**config.mk**
```make
export PLATFORM = ihp-sg13g2
export DESIGN_NAME = fp_mantissa_addsub_pipe
export DESIGN_NICKNAME = d
export VERILOG_FILES = /design/src/rtl/fp_adder_pkg.sv /design/src/rtl/fp_leading_zero_counter.sv /design/src/rtl/fp_mantissa_addsub_pipe.sv
export SDC_FILE = /design/constraint.sdc
export NUM_CORES = 1
export LEC_CHECK = 0
export BUFFER_PORTS_ARGS = -buffer_cell sg13g2_buf_2
export CORE_UTILIZATION = 49
export CTS_CLUSTER_DIAMETER = 60
export DETAILED_ROUTE_END_ITERATION = 16
export GPL_TIMING_DRIVEN = 0
export PLACE_DENSITY = 0.69
export REMOVE_ABC_BUFFERS = 1
export SLEW_MARGIN = 10
export SYNTH_ARGS = -nofsm -noshare
export SYNTH_HDL_FRONTEND = slang
export SYNTH_HIERARCHICAL = 1
export SYNTH_SLANG_ARGS = --single-unit
```
**constraint.sdc**
```tcl
create_clock -name clk -period 2.38 [get_ports clk]
set_clock_uncertainty 0.05 [all_clocks]
set_input_delay 0.119 -clock clk [delete_from_list [all_inputs] [get_ports clk]]
set_output_delay 0.119 -clock clk [all_outputs]
set_load 0.02 [all_outputs]
```
**src/rtl/fp_adder_pkg.sv**
```systemverilog
// Shared sizing for the floating-point adder datapath (mantissa, exponent and
// normalisation blocks).
package fp_adder_pkg;

    localparam int unsigned MANT_WIDTH_DEFAULT = 24;

    // Width needed to hold a leading-zero count of 0..width inclusive.
    function automatic int unsigned lz_width(input int unsigned width);
        return $clog2(width + 1);
    endfunction

endpackage

```
**src/rtl/fp_leading_zero_counter.sv**
```systemverilog
// Combinational leading-zero counter; an all-zero input yields WIDTH.
module fp_leading_zero_counter
    import fp_adder_pkg::*;
#(
    parameter  int unsigned WIDTH = MANT_WIDTH_DEFAULT,
    localparam int unsigned CW    = lz_width(WIDTH)
) (
    input  logic [WIDTH-1:0] data_i,
    output logic [CW-1:0]    count_o
);

    // Scan upward so the most significant set bit is the last one to win.
    always_comb begin
        count_o = CW'(WIDTH);
        for (int unsigned i = 0; i < WIDTH; i++) begin
            if (data_i[i]) begin
                count_o = CW'(WIDTH - 1 - i);
            end
        end
    end

endmodule

```
**src/rtl/fp_mantissa_addsub_pipe.sv**
```systemverilog
// Two-stage sign-magnitude mantissa add/subtract with valid/ready handshakes:
// stage 1 holds the raw sum and sign, stage 2 the flags and leading-zero count.
module fp_mantissa_addsub_pipe
    import fp_adder_pkg::*;
#(
    parameter  int unsigned MANT_WIDTH = MANT_WIDTH_DEFAULT,
    localparam int unsigned LZ_WIDTH   = lz_width(MANT_WIDTH)
) (
    input  logic                  clk,
    input  logic                  reset_n,
    input  logic                  in_valid,
    output logic                  in_ready,
    input  logic [MANT_WIDTH-1:0] input1_magnitude,
    input  logic [MANT_WIDTH-1:0] input2_magnitude,
    input  logic                  input1_sign,
    input  logic                  input2_sign,
    input  logic                  op_subtract,
    output logic                  out_valid,
    input  logic                  out_ready,
    output logic [MANT_WIDTH-1:0] result_magnitude,
    output logic                  carry_out,
    output logic                  result_sign,
    output logic                  result_zero,
    output logic [LZ_WIDTH-1:0]   leading_zeros
);

    localparam int unsigned SUM_W = MANT_WIDTH + 1;

    logic                  eff_sign2_c;
    logic                  eff_sub_c;
    logic [SUM_W-1:0]      sum_c;
    logic                  sign_c;
    logic                  s2_adv_c;
    logic                  accept_c;
    logic [LZ_WIDTH-1:0]   lz_c;

    logic                  s1_valid_q, s1_valid_d;
    logic [SUM_W-1:0]      s1_sum_q,   s1_sum_d;
    logic                  s1_sign_q,  s1_sign_d;

    logic                  s2_valid_q, s2_valid_d;
    logic [MANT_WIDTH-1:0] s2_mag_q,   s2_mag_d;
    logic                  s2_carry_q, s2_carry_d;
    logic                  s2_sign_q,  s2_sign_d;
    logic                  s2_zero_q,  s2_zero_d;
    logic [LZ_WIDTH-1:0]   s2_lz_q,    s2_lz_d;

    // Sign-magnitude add/subtract; equal-magnitude subtraction is forced to +0.
    always_comb begin
        eff_sign2_c = input2_sign ^ op_subtract;
        eff_sub_c   = input1_sign ^ eff_sign2_c;
        sum_c       = '0;
        sign_c      = 1'b0;
        if (!eff_sub_c) begin
            sum_c  = SUM_W'(input1_magnitude) + SUM_W'(input2_magnitude);
            sign_c = input1_sign;
        end else if (input1_magnitude > input2_magnitude) begin
            sum_c  = SUM_W'(input1_magnitude - input2_magnitude);
            sign_c = input1_sign;
        end else if (input1_magnitude < input2_magnitude) begin
            sum_c  = SUM_W'(input2_magnitude - input1_magnitude);
            sign_c = eff_sign2_c;
        end
    end

    fp_leading_zero_counter #(
        .WIDTH (MANT_WIDTH)
    ) u_lzc (
        .data_i  (s1_sum_q[MANT_WIDTH-1:0]),
        .count_o (lz_c)
    );

    // A stage advances when the stage after it is empty or being consumed.
    assign s2_adv_c = !s2_valid_q || out_ready;
    assign in_ready = !s1_valid_q || s2_adv_c;
    assign accept_c = in_valid && in_ready;

    always_comb begin
        s1_valid_d = s1_valid_q;
        s1_sum_d   = s1_sum_q;
        s1_sign_d  = s1_sign_q;
        s2_valid_d = s2_valid_q;
        s2_mag_d   = s2_mag_q;
        s2_carry_d = s2_carry_q;
        s2_sign_d  = s2_sign_q;
        s2_zero_d  = s2_zero_q;
        s2_lz_d    = s2_lz_q;

        if (in_ready) begin
            s1_valid_d = in_valid;
        end
        if (accept_c) begin
            s1_sum_d  = sum_c;
            s1_sign_d = sign_c;
        end

        if (s2_adv_c) begin
            s2_valid_d = s1_valid_q;
            if (s1_valid_q) begin
                s2_mag_d   = s1_sum_q[MANT_WIDTH-1:0];
                s2_carry_d = s1_sum_q[MANT_WIDTH];
                s2_sign_d  = s1_sign_q;
                s2_zero_d  = (s1_sum_q == '0);
                s2_lz_d    = s1_sum_q[MANT_WIDTH] ? '0 : lz_c;
            end
        end
    end

    always_ff @(posedge clk or negedge reset_n) begin
        if (!reset_n) begin
            s1_valid_q <= 1'b0;
            s1_sum_q   <= '0;
            s1_sign_q  <= 1'b0;
            s2_valid_q <= 1'b0;
            s2_mag_q   <= '0;
            s2_carry_q <= 1'b0;
            s2_sign_q  <= 1'b0;
            s2_zero_q  <= 1'b0;
            s2_lz_q    <= '0;
        end else begin
            s1_valid_q <= s1_valid_d;
            s1_sum_q   <= s1_sum_d;
            s1_sign_q  <= s1_sign_d;
            s2_valid_q <= s2_valid_d;
            s2_mag_q   <= s2_mag_d;
            s2_carry_q <= s2_carry_d;
            s2_sign_q  <= s2_sign_d;
            s2_zero_q  <= s2_zero_d;
            s2_lz_q    <= s2_lz_d;
        end
    end

    assign out_valid        = s2_valid_q;
    assign result_magnitude = s2_mag_q;
    assign carry_out        = s2_carry_q;
    assign result_sign      = s2_sign_q;
    assign result_zero      = s2_zero_q;
    assign leading_zeros    = s2_lz_q;

endmodule

```
Word level (Yosys, flattened, before mapping)
Index checks and enable logic that the tools add are counted.
- flip-flop bits (word level): 60
- input port bits: 55
- output and inout bits: 34
- logic and storage cells: 54
- add/sub/neg operators: 3
- $lt $le $gt $ge: 2
- mux-type cells: 31
- bitwise operators: 2
- reduce and logical (&&, ||, !) cells: 7
- operator list (operator ; number):
    two-way mux 5 bit ; 17
    two-way mux 25 bit ; 3
    subtractor 24 x 24 -> 25 bit ; 2
    two-way mux 4 bit ; 8
    adder 24 x 24 -> 25 bit ; 1
    logical NOT 25 bit ; 1
    > comparator 24 bit ; 1
    < comparator 24 bit ; 1
    two-way mux 1 bit ; 3
    logical NOT 1 bit ; 2
    logical OR 1 bit ; 2
    AND reduction 2 bit ; 1
    XOR 1 bit ; 2
    logical AND 1 bit ; 1

Depth between registers and ports, before layout
- depth in word-level cells: 25
- gate-level depth with buffers: 19
- gate-level depth less buffers: 14

Modules after synthesis
Netlist, hierarchy kept.
- modules (own cells, without submodules) (module ; instances ; cells an instance ; area each (um2) ; seq. area each (um2)):
    fp_mantissa_addsub_pipe ; 1 ; 848 ; 10568.5 ; 2939.3
    fp_leading_zero_counter ; 1 ; 50 ; 466.3 ; 0.0

Worst setup path after synthesis
No wires, ideal clock.
- path type: in2reg
- start point: input input2_magnitude[16]
- end point: register s1_sum_q[19]
- library setup time: 0.128 ns
- arrival time: 2.031 ns
- required time: 2.202 ns
- setup slack: 0.171 ns
- stages: 18
- path through: buf_8 xnor2_1 nand3_1 nor4_2 a221oi_1 or2_1 buf_4 a21oi_2 nand3_1 a221oi_1 nor2_1 buf_4 nor2_2 buf_8 a21oi_2 a221oi_1 a21oi_1 o21ai_1
- longest elaborated chain between the ends: 4
- ends and longest elaborated chain (element ; line ; text):
    start, declared ; fp_mantissa_addsub_pipe.sv:14 ; input logic [MANT_WIDTH-1:0] input2_magnitude,
    subtractor 24 x 24 -> 25 bit / < comparator 24 bit (equally long branches) ; fp_mantissa_addsub_pipe.sv:61, fp_mantissa_addsub_pipe.sv:60 ;
    two-way mux 25 bit ; fp_mantissa_addsub_pipe.sv:60 ; end else if (input1_magnitude < input2_magnitude) begin
    two-way mux 25 bit ; fp_mantissa_addsub_pipe.sv:57 ; end else if (input1_magnitude > input2_magnitude) begin
    two-way mux 25 bit * ; fp_mantissa_addsub_pipe.sv:54 ; if (!eff_sub_c) begin
    end signal, assigned ; fp_mantissa_addsub_pipe.sv:122 ; s1_sum_q <= s1_sum_d;
    end, declared ; fp_mantissa_addsub_pipe.sv:38 ; logic [SUM_W-1:0] s1_sum_q, s1_sum_d;
Every way passes the cells marked *; elsewhere a longest branch is shown, timed or not.
A chain may end at the register's enable or synchronous reset.

Final worst setup path
- start point: input input1_magnitude[17]
- end point: register s1_sum_q[16]
- longest elaborated chain between the ends: 4
- ends and longest elaborated chain (element ; line ; text):
    start, declared ; fp_mantissa_addsub_pipe.sv:13 ; input logic [MANT_WIDTH-1:0] input1_magnitude,
    < comparator 24 bit ; fp_mantissa_addsub_pipe.sv:60 ;
    two-way mux 25 bit ; fp_mantissa_addsub_pipe.sv:60 ;
    two-way mux 25 bit * ; fp_mantissa_addsub_pipe.sv:57 ;
    two-way mux 25 bit * ; fp_mantissa_addsub_pipe.sv:54 ;
Marks and branches as above.

==> reports/metrics.cfg <==
[status]
violations = fanout limit, setup timing
status = complete, but fails checks

[place]
portBuffers = 88
placed_cell_area_um2 = 11600
pre_cts_ws_ns = -0.941
dp.final_hpwl_um = 19400
gp_congestion = 0.497
dp.cells = 967

[global_routing]
track_usage = 0.0974
grt_max_degree = 17
antenna_found_initial = 0
grt_overflow_total = 0
grt_pass1_wl_um = 39700
first_global_vias = 6358

[sta]
holdWs_ns = 0.0456
slew_violations = 0
fin_crit_ns = 2.51
rsz0062_at_grt = yes
fin_crit_sh = 1.05
setup_viol = 3
setup_slack_ns = -0.129
worstMarginPinSlew_ns = 0.284
drv_fanout = 1
finalHoldViolCount = 0
slew-limit-headroom = 0.887
timing.fmax_mhz = 399

[finish]
final_cell_mix = o21ai_1 (100), buf_2 (100), buf_1 (99)
areaGrowthSynthToFinish_pct = 19.2
instances_no_fill = 1052
fillers = 1292
seq_area_um2 = 2940
multiInputGateArea_um2 = 7240
drive_gt1_frac = 0.150
nets = 1105
stdcell_area_um2 = 13200
antenna_cells = 0

[detailed_routing]
metal4_length_um = 1110
dr.pass1.iters = 5
remaining_drc_errors = 0
ant_nets = 0
viasPerCell = 6.33
avgRoutedWirePerCell_um = 24.0
drt_wl_total_um = 25200
first_iter_violations = 396
wl_metal2_um = 12800
dr_wl_metal3_um = 11300
vias = 6655

[worst_hold_path]
hp-class = primary input to register
worstHoldStart = input1_sign

[pwr]
power_mw = 4.65
switching_share = 0.274
pwr-share-comb = 0.288
intPower_mw = 3.37
pwr-share-seq = 0.418
p_leak_nw = 627
ir_worst_vdd_v = 0.00569
power_density_nw_per_um2 = 353
power_switching_mw = 1.27
p_clk_frac = 0.294

[critical_path]
critPathArrivalTime_ns = 2.63
slowest_delay_ns = 0.22
start_kind = primary input
slowest_stage = a221oi_1
critical_path_buf_inv_count = 12
worstPathRequired_ns = 2.50
crit_family = buffers and inverters
crit_path_max_fanout = 8
worst_path_most_repeated_cell = buf_1
r2r_start = out_valid$_DFFE_PN0P_
cp-startpoint = input1_magnitude[17]
worst-setup-path-type = primary input to register
end_kind = register

[floorplanning]
rows = 39
start_util = 0.500
core_area_um2 = 22100
design.die.area_um2 = 34300
num_tap_cells = 0
die_w_um = 185
pin_count = 89
fp.dieH_um = 185

[clock_network]
cts_sinks = 60
path_clk_slew_ns = 0.03
clkLatencyLatePin_ns = 0.29
cts_tree = built
ctsLongestPathBuffers = 2
numCtsBuffers = 17
cts.htree.levels = 4
clock-root-buffer = buf_8

[logic_synthesis]
synthesis.instances = 898
ys_ff_latch = 60
ys_types = 33
synth_area_um2 = 11000
avgSynthCellArea_um2 = 12.3
ys_seq_area_frac = 0.266
synth_warnings = 4

[job]
drv_cap = 0

==> final cells by class <==
class	instances	area share
multi-input cells	712	0.550
clock inverters	4	0.00166
flip-flops and latches	60	0.224
repair buffers	213	0.148
inverters	46	0.0190
clock buffers	17	0.0570
==> flip-flops by register name (all words and copies together), names as in the netlist <==
name              flops
s1_valid_q            1
s1_sign_q             1
leading_zeros         5
out_valid             1
carry_out             1
result_magnitude     24
s1_sum_q             25
result_sign           1
result_zero           1
==> final timing paths <==
path,endpoint,slack [ns],depth (start not counted)
max in group asynchronous,s1_sum_q[6]$_DFFE_PN0P_,1.66,4
min in group asynchronous,s1_sum_q[22]$_DFFE_PN0P_,0.13,2
max reg2reg,leading_zeros[2]$_DFFE_PN0P_,1.07,7
min,s1_sign_q$_DFFE_PN0P_,0.05,3
max,s1_sum_q[16]$_DFFE_PN0P_,-0.13,25
min reg2reg,s1_sign_q$_DFFE_PN0P_,0.23,2
==> synth_stat cells <==
master    instances  area, um2
a21oi_1         103        934
o21ai_1         100        907
nand2_1          92        668
nor2_1           81        588
dfrbpq_1         60       2940
buf_1            53        385
inv_1            46        250
mux2_1           40        726
nand2b_1         34        308
nand3_1          29        263
a221oi_1         28        406
nor3_1           28        254
nor2b_1          25        227
xnor2_1          25        363
or2_1            18        163
and2_1           17        154
buf_2            17        154
xor2_1           17        247
a21o_1           14        178
nor4_1           12        131
a22oi_1          11        119
nand4_1           9       98.0
buf_4             7        102
and3_1            6       76.2
nand3b_1          5       63.5
or3_1             5       63.5
and4_1            4       58.1
buf_8             3       70.8
or4_1             3       43.5
a21oi_2           2       29.0
nor3_2            2       32.7
nor2_2            1       10.9
nor4_2            1       21.8
==> what timing repair did <==
action,4_1_cts,5_1_grt
setup buffers,50,23
hold buffers,2,0
setup endpoints to repair,23,25
pin swaps,15,26
resized for setup,21,36
endpoints found under the hold margin,2,0
==> cells by family (layout without fill, tap and decap cells) <==
family | after synthesis | after routing | share of synthesized area
muxes | 40 | 40 | 0.0658
buffers and inverters | 126 | 280 | 0.0871
DFF | 60 | 60 | 0.266
and+or+nand+nor | 372 | 372 | 0.292
xor gates and xnor gates | 42 | 42 | 0.0552
AOI/OAI and AO/OA | 258 | 258 | 0.233
==> tightest hold or removal path, stage by stage <==
cell and delay (ns):
buf_2 0.08, o21ai_1 0.10, o21ai_1 0.05
==> metal layers <==
layer   up-vias  share of wire  track usage
Metal5        -         0.0019            0
Metal4        5          0.044            0
Metal3      191           0.45        0.154
Metal2     2995           0.51        0.245
Metal1     3464              -            -
==> power groups by stage <==
stage / clock network [mW] / logic, mW / registers, mW
after floorplan: 0 / 0.715 / 2.00
after global placement: 0 / 1.19 / 1.96
after detailed placement: 0 / 1.23 / 1.96
after CTS: 1.38 / 1.28 / 1.95
after global routing: 1.43 / 1.47 / 1.98
final: 1.37 / 1.34 / 1.94
==> metrics by stage <==
stage,utilization,setup TNS (ns)
floorplan,-,-12.81
global placement,0.504,-39.78
finish,0.596,-0.152
detailed placement,0.524,-16.13
global route,0.596,-1.29
CTS,0.579,-0.0585
Note: power is estimated with default switching activity, not from simulation.
